### src/rtl/rr_req_arbiter.sv
// Round-robin request/grant arbiter with a MAX_HOLD tenure limit and a preemption pulse.
// Optional build macro ARB_ASSERT_EN compiles in concurrent protocol assertions.
module rr_req_arbiter #(
    parameter int N        = 4,
    parameter int MAX_HOLD = 8
) (
    input  logic                 clk,
    input  logic                 rst_n,
    input  logic [N-1:0]         req,
    output logic [N-1:0]         gnt,
    output logic [$clog2(N)-1:0] gnt_id,
    output logic                 busy,
    output logic                 preempt
);

    localparam int ID_W   = $clog2(N);
    localparam int HOLD_W = $clog2(MAX_HOLD);

    localparam logic [HOLD_W-1:0] HOLD_LAST = HOLD_W'(MAX_HOLD - 1);
    localparam logic [HOLD_W-1:0] HOLD_ONE  = HOLD_W'(1);
    localparam logic [ID_W-1:0]   ID_LAST   = ID_W'(N - 1);
    localparam logic [N-1:0]      GNT_ONE   = N'(1);

    typedef enum logic [0:0] {
        IDLE  = 1'b0,
        OWNED = 1'b1
    } state_t;

    state_t             state_r;
    state_t             state_s;
    logic [N-1:0]       gnt_r;
    logic [N-1:0]       gnt_s;
    logic [ID_W-1:0]    gnt_id_r;
    logic [ID_W-1:0]    gnt_id_s;
    logic               busy_r;
    logic               busy_s;
    logic               preempt_r;
    logic               preempt_s;
    logic [HOLD_W-1:0]  hold_cnt_r;
    logic [HOLD_W-1:0]  hold_cnt_s;
    logic [ID_W-1:0]    last_owner_r;
    logic [ID_W-1:0]    last_owner_s;

    logic [N-1:0]       others_s;
    logic               owner_req_s;
    logic [ID_W:0]      pick_s;
    logic               do_grant_s;

    // Round-robin search: first set bit of vec starting at last+1, wrapping; MSB of result = found.
    // Scanning from the farthest candidate down lets the nearest one overwrite the result.
    function automatic logic [ID_W:0] rr_pick(input logic [N-1:0]    vec,
                                              input logic [ID_W-1:0] last);
        logic [ID_W:0] result;
        int            idx;
        result = {(ID_W + 1){1'b0}};
        for (int k = N; k >= 1; k--) begin
            idx = (int'(last) + k) % N;
            if (vec[idx]) begin
                result = {1'b1, ID_W'(idx)};
            end else begin
                result = result;
            end
        end
        return result;
    endfunction

    // Next-state, grant selection and hold-counter logic
    always_comb begin
        state_s      = state_r;
        gnt_s        = gnt_r;
        gnt_id_s     = gnt_id_r;
        hold_cnt_s   = hold_cnt_r;
        last_owner_s = last_owner_r;
        preempt_s    = 1'b0;
        do_grant_s   = 1'b0;

        // The owner is masked out so a preemption never re-selects it.
        others_s    = req & ~gnt_r;
        owner_req_s = |(req & gnt_r);
        pick_s      = rr_pick(others_s, last_owner_r);

        case (state_r)
            IDLE: begin
                if (pick_s[ID_W]) begin
                    do_grant_s = 1'b1;
                end else begin
                    state_s = IDLE;
                end
            end
            OWNED: begin
                if (!owner_req_s) begin
                    if (pick_s[ID_W]) begin
                        do_grant_s = 1'b1;
                    end else begin
                        state_s    = IDLE;
                        gnt_s      = {N{1'b0}};
                        gnt_id_s   = {ID_W{1'b0}};
                        hold_cnt_s = {HOLD_W{1'b0}};
                    end
                end else if (hold_cnt_r == HOLD_LAST) begin
                    if (pick_s[ID_W]) begin
                        do_grant_s = 1'b1;
                        preempt_s  = 1'b1;
                    end else begin
                        // Nobody waiting: the owner simply starts a fresh tenure.
                        hold_cnt_s = {HOLD_W{1'b0}};
                    end
                end else begin
                    hold_cnt_s = hold_cnt_r + HOLD_ONE;
                end
            end
            default: begin
                state_s    = IDLE;
                gnt_s      = {N{1'b0}};
                gnt_id_s   = {ID_W{1'b0}};
                hold_cnt_s = {HOLD_W{1'b0}};
            end
        endcase

        if (do_grant_s) begin
            state_s      = OWNED;
            gnt_s        = GNT_ONE << pick_s[ID_W-1:0];
            gnt_id_s     = pick_s[ID_W-1:0];
            hold_cnt_s   = {HOLD_W{1'b0}};
            last_owner_s = pick_s[ID_W-1:0];
        end else begin
            last_owner_s = last_owner_s;
        end

        busy_s = (state_s == OWNED);
    end

    // State and registered output update
    always_ff @(posedge clk or negedge rst_n) begin
        if (!rst_n) begin
            state_r      <= IDLE;
            gnt_r        <= {N{1'b0}};
            gnt_id_r     <= {ID_W{1'b0}};
            busy_r       <= 1'b0;
            preempt_r    <= 1'b0;
            hold_cnt_r   <= {HOLD_W{1'b0}};
            last_owner_r <= ID_LAST;
        end else begin
            state_r      <= state_s;
            gnt_r        <= gnt_s;
            gnt_id_r     <= gnt_id_s;
            busy_r       <= busy_s;
            preempt_r    <= preempt_s;
            hold_cnt_r   <= hold_cnt_s;
            last_owner_r <= last_owner_s;
        end
    end

    assign gnt     = gnt_r;
    assign gnt_id  = gnt_id_r;
    assign busy    = busy_r;
    assign preempt = preempt_r;

`ifdef ARB_ASSERT_EN
    localparam int WAIT_LIMIT = N * MAX_HOLD;
    localparam int WAIT_W     = $clog2(WAIT_LIMIT + 2);
    localparam logic [WAIT_W-1:0] WAIT_SAT = WAIT_W'(WAIT_LIMIT + 1);
    localparam logic [WAIT_W-1:0] WAIT_MAX = WAIT_W'(WAIT_LIMIT);
    localparam logic [WAIT_W-1:0] WAIT_ONE = WAIT_W'(1);

    logic [WAIT_W-1:0] wait_cnt_r [N];

    // Consecutive cycles each requester has been pending without its grant
    always_ff @(posedge clk or negedge rst_n) begin
        if (!rst_n) begin
            for (int i = 0; i < N; i++) begin
                wait_cnt_r[i] <= {WAIT_W{1'b0}};
            end
        end else begin
            for (int i = 0; i < N; i++) begin
                if (req[i] && !gnt[i]) begin
                    if (wait_cnt_r[i] != WAIT_SAT) begin
                        wait_cnt_r[i] <= wait_cnt_r[i] + WAIT_ONE;
                    end else begin
                        wait_cnt_r[i] <= wait_cnt_r[i];
                    end
                end else begin
                    wait_cnt_r[i] <= {WAIT_W{1'b0}};
                end
            end
        end
    end

    a_onehot: assert property (@(posedge clk) disable iff (!rst_n) $onehot0(gnt))
        else $error("gnt not onehot0 at t=%0t", $time);

    a_preempt: assert property (@(posedge clk) disable iff (!rst_n) preempt |-> $past(busy))
        else $error("preempt without prior busy at t=%0t", $time);

    for (genvar g = 0; g < N; g++) begin : g_req_chk
        a_gnt_req: assert property (@(posedge clk) disable iff (!rst_n) gnt[g] |-> $past(req[g]))
            else $error("grant without request at t=%0t", $time);
        // Pending request must be granted within N*MAX_HOLD cycles.
        a_live: assert property (@(posedge clk) disable iff (!rst_n) wait_cnt_r[g] <= WAIT_MAX)
            else $error("request starved at t=%0t", $time);
    end
`endif

endmodule
### config.mk
export PLATFORM = asap7
export DESIGN_NAME = rr_req_arbiter
export DESIGN_NICKNAME = d
export VERILOG_FILES = /design/src/rtl/rr_req_arbiter.sv
export SDC_FILE = /design/constraint.sdc
export NUM_CORES = 1
export LEC_CHECK = 0
export ABC_AREA = 1
export ABC_CLOCK_PERIOD_IN_PS = 320
export CAP_MARGIN = 25
export CORE_MARGIN = 0.75
export CORE_UTILIZATION = 30
export CORNER = TC
export CTS_CLUSTER_DIAMETER = 20
export DETAILED_ROUTE_END_ITERATION = 10
export DONT_BUFFER_PORTS = 1
export RECOVER_POWER = 25
export SLEW_MARGIN = 20
export SYNTH_ARGS = -nofsm -noshare
export SYNTH_HDL_FRONTEND = slang
export SYNTH_SLANG_ARGS = --single-unit
### constraint.sdc
# times in ps, capacitances in fF
create_clock -name clk -period 320 [get_ports clk]
set_input_delay 32 -clock clk [delete_from_list [all_inputs] [get_ports clk]]
set_output_delay 32 -clock clk [all_outputs]
set_load 5 [all_outputs]
==> flow_metrics.env, run 1 <==
export IMPL_initial_core_util_pct=30.7
export IMPL_grt_pass1_vias=1290
export IMPL_grt_pass1_wl_um=603
export IMPL_netlist_instances=157
export IMPL_dieArea_um2=95.1
export IMPL_wl_um=338
export IMPL_fp_dieH_um=9.75
export IMPL_wl_per_cell_um=1.40
export IMPL_rrSetupSlack_ps=16
export IMPL_worstSkewPairLatency_ps=43
export IMPL_setup_viol=0
export IMPL_rr_endpoint="gnt_id[1]"
export IMPL_layout_cells_non_filler=241
export IMPL_diodes=0
export IMPL_seq_area_frac_synth_pct=24.1
export IMPL_worst_slew_pin_slew_ps=84.1
export IMPL_min_period_over_period_pct=94.9
export IMPL_rsz0062_at_grt="false"
export IMPL_ant_nets=0
export IMPL_port_buffers=0
export IMPL_path_common_cell="NOR2x2"
export IMPL_synth_area_um2=20.4
export IMPL_crit_path_max_incr_delay_ps=67
export IMPL_ys_async_sr_fraction_pct=100
export IMPL_drt_iter0_markers=7
export IMPL_relSlewSlack_pct=73.7
export IMPL_maxCapViolations=0
export IMPL_placed_cells=231
export IMPL_critPathLaunchType="flop"
export IMPL_vdd_drop_max_v=0.00423
export IMPL_status="finished clean"
export IMPL_min_path_type="input pin to async pin"
export IMPL_power_density_nw_per_um2=25500
export IMPL_maxSlewViolCount=0
export IMPL_cp_required_ps=346
export IMPL_drt_pass1_iterations=2
export IMPL_syn_avg_cell_area_um2=0.130
export IMPL_place_ws_ps=5.23
export IMPL_multi_input_area_um2=13.2
export IMPL_cts_made_buffers=3
export IMPL_place_hpwl_um=293
export IMPL_ys_types=29
export IMPL_critPathMaxFanout=13
export IMPL_path_clk_slew_ps=25
export IMPL_register_area_um2=4.93
export IMPL_cts_max_level=1
export IMPL_vias=1345
export IMPL_crit_slowest_cell="DFFASRHQNx1"
export IMPL_reg2reg_from="last_owner_r[0]"
export IMPL_max_clock_path_buffers=2
export IMPL_ioPinCount=14
export IMPL_p_leak_nw=14.6
export IMPL_critical_path_class="flop to flop"
export IMPL_final_nets=188
export IMPL_area_growth_pct=13.8
export IMPL_post_route_min_period_ps=304
export IMPL_max_freq_ghz=3.29
export IMPL_finalClockSkew_ps=3.90
export IMPL_root_buffer="BUFx2"
export IMPL_whs_ps=3.63
export IMPL_setup_slack_ps=16.4
export IMPL_cts_tree="built"
export IMPL_ys_ff_latch=13
export IMPL_routabilityCongestion=0.500
export IMPL_hold_viol=0
export IMPL_clock_sinks=13
export IMPL_critPathArrivalTime_ps=329
export IMPL_fp_dieW_um=9.75
export IMPL_ys_warn_count=1
export IMPL_fin_tns_setup_ps=0
export IMPL_cp_end_kind="flop"
export IMPL_cp_cell_sequence="BUFx6f -> INVx4 -> NOR2x2 -> NOR2x2 -> NAND2x2 -> NOR2x2 -> NOR2x2 -> INVx8 -> NAND2x1 -> OAI21x1"
export IMPL_synthFlopType="DFFASRHQNx1"
export IMPL_fillers=334
export IMPL_drive_above_1_share_pct=24.3
export IMPL_overflow=0
export IMPL_via_per_inst=5.58
export IMPL_drc=0
export IMPL_r2r_cells=10
export IMPL_grt_use_total_pct=4.88
export IMPL_grt_start_max_net_pins=14
export IMPL_rows=30
export IMPL_placed_area_um2=22.5
export IMPL_stdcell_area_um2=23.2
export IMPL_core_area_um2=66.5
[how the worst max path moves through the flow]
stage | start | to | slack [ps] | cells past startpoint
global placement | last_owner_r[0] | gnt[0] | 7 | 10
floorplan | gnt[1] | gnt_id[1] | 28 | 8
detailed placement | last_owner_r[0] | gnt_id[1] | 5 | 10
CTS | last_owner_r[0] | gnt_id[1] | 10 | 10
global route | last_owner_r[0] | gnt_id[1] | 2 | 10
finish | last_owner_r[0] | gnt_id[1] | 16 | 10
[layer usage]
metal	GRT usage (%)	wire (µm)
M6	0	0
M4	0.971	17
M5	1.90	11
M7	0	0
M2	11.0	139
M3	9.73	171
[layout make-up]
class | instances | share of cell area (%)
tie cells | 13 | 2.45
multi-input cells | 115 | 56.9
repair buffers | 15 | 5.77
well taps | 60 | 7.53
inverters | 21 | 4.89
clock buffers | 4 | 1.25
flip-flops and latches | 13 | 21.2
[registers in the layout, summed over array words and instances (netlist names)]
name          flops
gnt               4
preempt           1
gnt_id            2
last_owner_r      2
busy              1
hold_cnt_r        3
[cell usage after synthesis (2+ instances only)]
cell type    instances  share of area (%)
DFFASRHQNx1         13                 24
NAND2x2              8                5.7
BUFx6f               2                1.4
INVx2                3               0.86
XOR2x2               2                1.6
NAND3x1              9                7.1
INVx1               15                3.2
NOR2x2               6                4.3
NAND2x1             26                 11
AND2x2               2               0.86
BUFx12f              2                2.6
OR3x1                2               0.86
OAI22x1              2                1.4
NOR2x1              15                6.4
AND3x1               2               0.86
AOI211x1             2                1.7
OAI21x1             23                 13
AOI21x1             12                6.9
[repair_timing]
action | CTS | global route
setup buffers | 0 | 4
endpoints found under the hold margin | 13 | 0
resized for setup | 0 | 0
hold buffers | 2 | 0
endpoints found under the setup margin | 0 | 9
[through the flow]
stage          utilization, %  total power [mW]
6_report                 35.0             0.592
2_1_floorplan               -             0.527
3_5_place_dp             33.8             0.555
5_1_grt                  35.0             0.623
3_3_place_gp             33.8             0.555
4_1_cts                  34.4             0.585
[kinds of logic (layout without fill, tap and decap cells)]
family	count (synthesis)	after routing	share of synthesized area, %
simple gates	71	71	38.0
other cells	1	13	0.214
compound gates	40	40	23.6
xor+xnor	4	4	3.21
buf+inv	28	40	10.9
flops	13	13	24.1
[cells in the final DEF (no fill, tap or decap), drive strengths merged]
cell type / count
AND2: 2
AND3: 2
AO21: 1
AOI21: 12
AOI211: 2
BUF: 19
DFFASRHQN: 13
INV: 21
NAND2: 34
NAND3: 9
NOR2: 21
NOR3: 1
OAI21: 23
OAI22: 2
OR3: 2
TIEHI: 13
XNOR2: 1
XOR2: 3
[critical path: cells and delay by family (launching register included)]
family	cells	cell delay, ps
simple gates	6	122
buf+inv	3	77
flops	1	67
compound gates	1	13
[where the power goes]
part	total, mW	switching, mW	internal (mW)
clock	0.0285	0.0158	0.0127
sequential	0.0923	0.0210	0.0713
combinational	0.471	0.315	0.156
total	0.592	0.352	0.240
Note: power is estimated with default switching activity, not from simulation.
==> run 2, diff against run 1 <==
--- a/config.mk
+++ b/config.mk
@@ -8,6 +8,7 @@
 export ABC_AREA = 1
 export ABC_CLOCK_PERIOD_IN_PS = 320
 export CAP_MARGIN = 25
+export CORE_ASPECT_RATIO = 1.5
 export CORE_MARGIN = 0.75
 export CORE_UTILIZATION = 30
 export CORNER = TC
@@ -15,6 +16,7 @@
 export DETAILED_ROUTE_END_ITERATION = 10
 export DONT_BUFFER_PORTS = 1
 export RECOVER_POWER = 25
+export SETUP_SLACK_MARGIN = 50.0
 export SLEW_MARGIN = 20
 export SYNTH_ARGS = -nofsm -noshare
 export SYNTH_HDL_FRONTEND = slang
==> run 2 against run 1 <==
Highest routed layer unchanged; die area grew 0.54%; register-to-register slack gained 21 ps; hold slack lost 0.13 ps; critical path type unchanged; largest power group unchanged; final area grew 7.7%; final cell count grew 10%; first-iteration DRC count grew 130%; non-clock buffer count grew 11; wire length grew 5.0%.
==> flow_metrics.env, run 2 (synthesis gave the netlist of run 1 again) <==
export IMPL_port_buffers=0
export IMPL_cp_end_kind="flop"
export IMPL_seq_power_share_pct=14.4
export IMPL_area_growth_pct=22.6
export IMPL_critical_path_class="flop to flop"
export IMPL_drt_iter0_markers=16
export IMPL_rows=37
export IMPL_fin_tns_setup_ps=0
export IMPL_via_per_inst=5.04
export IMPL_p_int_mw=0.278
export IMPL_layout_cells_non_filler=266
export IMPL_m2_length_um=119
export IMPL_place_hpwl_um=304
export IMPL_overflow=0
export IMPL_m4_length_um=14
export IMPL_routabilityCongestion=0.525
export IMPL_drive_above_1_share_pct=30.7
export IMPL_critPathMaxFanout=9
export IMPL_wl_m3_um=209
export IMPL_clock_sinks=13
export IMPL_vdd_drop_max_v=0.00467
export IMPL_status="finished clean"
export IMPL_vias=1341
export IMPL_rrSetupSlack_ps=37
export IMPL_grt_use_total_pct=5.25
export IMPL_max_clock_path_buffers=2
export IMPL_power_density_nw_per_um2=25900
export IMPL_ant_nets=0
export IMPL_maxCapViolations=0
export IMPL_final_common_cell="OAI21x1"
export IMPL_cts_made_buffers=3
export IMPL_dieArea_um2=95.6
export IMPL_hold_viol=0
export IMPL_ioPinCount=14
export IMPL_rsz0062_at_grt="true"
export IMPL_p_leak_nw=16.6
export IMPL_min_period_over_period_pct=88.3
export IMPL_min_path_type="input pin to async pin"
export IMPL_finalClockSkew_ps=2.78
export IMPL_wl_per_cell_um=1.33
export IMPL_fp_dieH_um=11.6
export IMPL_grt_start_max_net_pins=14
export IMPL_placed_cells=243
export IMPL_path_clk_slew_ps=25
export IMPL_grt_pass1_wl_um=631
export IMPL_wl_um=355
export IMPL_maxSlewViolCount=0
export IMPL_initial_core_util_pct=30.5
export IMPL_critPathLaunchType="flop"
export IMPL_clkPwrFrac_pct=4.4
export IMPL_diodes=0
export IMPL_largest_reg_flops=4
export IMPL_drc=0
export IMPL_post_route_min_period_ps=283
export IMPL_max_freq_ghz=3.54
export IMPL_critPathArrivalTime_ps=307
export IMPL_root_buffer="BUFx2"
export IMPL_fp_dieW_um=8.24
export IMPL_grt_pass1_vias=1385
export IMPL_finalPower_mw=0.648
export IMPL_worst_slew_pin_slew_ps=79.3
export IMPL_final_nets=199
export IMPL_worstSkewPairLatency_ps=42
export IMPL_cts_tree="built"
export IMPL_cp_required_ps=345
export IMPL_core_area_um2=66.9
export IMPL_setup_viol=0
export IMPL_relSlewSlack_pct=75.2
export IMPL_cts_max_level=1
export IMPL_p_sw_share_pct=57.2
export IMPL_layout_common_cells="OAI21x1 (23), NAND2x1 (22), BUFx3 (20)"
export IMPL_power_switching_mw=0.371
export IMPL_pwr_share_comb_pct=81.2
export IMPL_drt_pass1_iterations=2
run 2: power by group through the flow:
stage	combinational, mW	sequential (mW)	clock, mW
6_report	0.526	0.0934	0.0288
5_1_grt	0.554	0.0951	0.0309
2_1_floorplan	0.450	0.0841	0
3_3_place_gp	0.464	0.0953	0
4_1_cts	0.521	0.0936	0.0291
3_5_place_dp	0.464	0.0955	0
run 2: what timing repair did:
| action | CTS | global route |
|---|---|---|
| gates resized for setup | 4 | 1 |
| pin swaps | 10 | 6 |
| setup buffers | 14 | 2 |
| setup endpoints to repair | 12 | 12 |
| cloned | 1 | 0 |
| endpoints found under the hold margin | 13 | 0 |
| hold buffers | 2 | 0 |
run 2: path summary, 6_finish.rpt:
| kind | start | endpoint | depth (start not counted) |
|---|---|---|---|
| max in group asynchronous | rst_n | last_owner_r[1] | 2 |
| worst min register to register | gnt_id[1] | gnt_id[1] | 1 |
| worst max-delay path | last_owner_r[0] | gnt[0] | 10 |
| worst min-delay path | rst_n | gnt[2] | 2 |
| min in group clk | req[3] | busy | 4 |
| worst max register to register | last_owner_r[0] | gnt[0] | 10 |
run 2: routing by layer:
layer	track usage [%]	part of all wire, %
M2	9.94	34
M5	1.87	3.4
M4	0.871	3.9
M3	12.4	59
M6	0	0
M7	0	0
run 2: final cells by class:
type | instances | area (µm²)
clock buffer | 4 | 0.292
inverter | 21 | 1.15
fill | 349 | 41.9
timing repair buffer | 26 | 2.48
tie | 13 | 0.569
tap | 74 | 2.16
sequential | 13 | 4.93
multi-input combinational | 115 | 13.5
run 2: per-stage QoR:
stage / worst slack (ps) / area [µm²] / hold slack, ps / util, %
global route: 24.6 / 25.0 / 3.54 / 37.4
finish: 37.4 / 25.0 / 3.49 / 37.4
global placement: 20.1 / 22.9 / 6.21 / 34.2
floorplan: 31.9 / 21.1 / 5.33 / -
detailed placement: 21.3 / 22.9 / 6.03 / 34.2
CTS: 34.3 / 24.8 / 4.02 / 37.1
run 2: worst max-delay path, stage by stage, from the launching register on:
cell	delay, ps
DFFASRHQNx1	69
BUFx6f	30
AOI21x1	25
INVx2	16
NAND2x2	18
NAND2x2	13
NOR2x2	17
NOR2x2	27
INVx8	21
NAND3x1	14
OAI21x1	10
==> run 3, diff against run 2 <==
--- a/config.mk
+++ b/config.mk
@@ -12,6 +12,7 @@
 export CORE_MARGIN = 0.75
 export CORE_UTILIZATION = 30
 export CORNER = TC
+export CTS_BUF_LIST = BUFx4_ASAP7_75t_R BUFx8_ASAP7_75t_R
 export CTS_CLUSTER_DIAMETER = 20
 export DETAILED_ROUTE_END_ITERATION = 10
 export DONT_BUFFER_PORTS = 1
==> run 3 against run 2 <==
Utilization up 0.44 points; non-clock buffer count grew 1; global-route usage about the same; wire length grew 0.56%; worst setup slack got worse by 0.59 ps; register-to-register slack is essentially flat; highest routed layer unchanged.
==> flow_metrics.env, run 3 (synthesis gave the netlist of run 1 again) <==
export IMPL_root_buffer="BUFx4"
export IMPL_port_buffers=0
export IMPL_drt_iter0_markers=16
export IMPL_critical_path_class="flop to flop"
export IMPL_min_path_type="input pin to async pin"
export IMPL_ioPinCount=14
export IMPL_routabilityCongestion=0.525
export IMPL_largest_reg_flops=4
export IMPL_crit_slowest_cell="DFFASRHQNx1"
export IMPL_m2_length_um=121
export IMPL_drt_pass1_iterations=2
export IMPL_vdd_drop_max_v=0.00476
export IMPL_grt_pass1_wl_um=639
export IMPL_cp_required_ps=353
export IMPL_grt_pass1_vias=1402
export IMPL_power_density_nw_per_um2=26000
export IMPL_final_nets=200
export IMPL_grt_start_max_net_pins=12
export IMPL_via_per_inst=5.01
export IMPL_initial_core_util_pct=30.5
export IMPL_rows=37
export IMPL_layout_common_cells="OAI21x1 (23), NAND2x1 (22), BUFx3 (17)"
export IMPL_post_route_util_pct=37.9
export IMPL_clock_sinks=13
export IMPL_fp_dieH_um=11.6
export IMPL_ant_nets=0
export IMPL_rsz0062_at_grt="true"
export IMPL_critPathLaunchType="flop"
export IMPL_reg2reg_from="last_owner_r[0]"
export IMPL_critPathLaunch="last_owner_r[0]"
export IMPL_grt_use_total_pct=5.30
export IMPL_drive_above_1_share_pct=31.1
export IMPL_critPathMaxFanout=9
export IMPL_cts_max_level=1
export IMPL_p_leak_nw=17.0
export IMPL_maxCapViolations=0
export IMPL_maxSlewViolCount=0
export IMPL_placed_cells=243
export IMPL_path_clk_slew_ps=18
export IMPL_wl_per_cell_um=1.34
export IMPL_core_area_um2=66.9
export IMPL_diodes=0
export IMPL_finalClockSkew_ps=1.69
export IMPL_wl_um=357
export IMPL_cp_cell_sequence="BUFx6f -> AOI21x1 -> INVx2 -> NAND2x2 -> NAND2x2 -> NOR2x2 -> NOR2x2 -> INVx8 -> NAND3x1 -> OAI21x1"
export IMPL_cts_made_buffers=3
export IMPL_place_hpwl_um=304
export IMPL_crit_path_max_incr_delay_ps=67
export IMPL_max_freq_ghz=3.53
export IMPL_fin_tns_setup_ps=0
export IMPL_vias=1337
export IMPL_status="finished clean"
export IMPL_critPathArrivalTime_ps=316
export IMPL_hold_viol=0
export IMPL_relSlewSlack_pct=75.7
export IMPL_dieArea_um2=95.6
export IMPL_worst_slew_pin_slew_ps=77.7
export IMPL_fp_dieW_um=8.24
export IMPL_min_period_over_period_pct=88.5
export IMPL_m4_length_um=14
export IMPL_cp_end_kind="flop"
export IMPL_max_clock_path_buffers=2
export IMPL_cts_tree="built"
export IMPL_final_common_cell="OAI21x1"
export IMPL_drc=0
export IMPL_overflow=0
export IMPL_worstSkewPairLatency_ps=49
export IMPL_layout_cells_non_filler=267
export IMPL_area_growth_pct=24.0
export IMPL_wl_m3_um=210
export IMPL_setup_viol=0
export IMPL_fillers=345
export IMPL_post_route_min_period_ps=283
[run 3: layer usage]
layer	global-route usage [%]	share of wire, %	vias to the layer above
M2	10.1	34	724
M6	0	0	0
M5	1.73	3.4	0
M4	0.871	3.9	12
M1	-	-	557
M7	0	0	-
M3	12.6	59	44
[run 3: path summary, 6_finish.rpt]
kind | to | slack (ps) | cells after the start
min in group clk | busy | 16 | 4
max reg2reg | gnt[2] | 37 | 10
min | gnt[3] | 12 | 3
max | gnt[2] | 37 | 10
max in group asynchronous | gnt[2] | 256 | 4
min reg2reg | gnt_id[1] | 57 | 1
[run 3: stage by stage]
step                      hold slack, ps  cell area (µm²)  total power, mW  worst slack [ps]
after CTS                           12.3             25.2            0.657              35.9
after global routing                13.8             25.3            0.692              25.7
after floorplan                     5.33             21.1            0.534              31.9
after detailed placement            6.03             22.9            0.560              21.3
final                               12.4             25.3            0.660              36.8
after global placement              6.21             22.9            0.559              20.1
[run 3: report_power, final]
group | leakage [nW] | internal [mW] | total [mW] | switching, mW
Combinational | 14.4 | 0.196 | 0.528 | 0.332
Clock | 0.477 | 0.0224 | 0.0383 | 0.0160
Sequential | 2.13 | 0.0715 | 0.0935 | 0.0220
Total | 17.0 | 0.289 | 0.660 | 0.370
[run 3: critical path, delay by kind of cell, from the launching register on]
kind | cells | cell delay [ps]
and+or+nand+nor | 5 | 89
AOI/OAI and AO/OA | 2 | 36
buffers and inverters | 3 | 69
DFF | 1 | 67
[run 3: cell type report]
| class | count | area (µm²) | share of cell area, % |
|---|---|---|---|
| multi-input cells | 115 | 13.5 | 53.1 |
| flip-flops and latches | 13 | 4.93 | 19.5 |
| repair buffers | 27 | 2.65 | 10.5 |
| well taps | 74 | 2.16 | 8.52 |
| inverters | 21 | 1.15 | 4.55 |
| tie cells | 13 | 0.569 | 2.25 |
| clock buffers | 4 | 0.408 | 1.61 |
[run 3: what timing repair did]
action,4_1_cts,5_1_grt
setup buffers,14,1
cloned,1,0
setup endpoints to repair,12,12
resized for setup,4,2
hold buffers,4,0
pin swaps,10,4
endpoints found under the hold margin,13,0
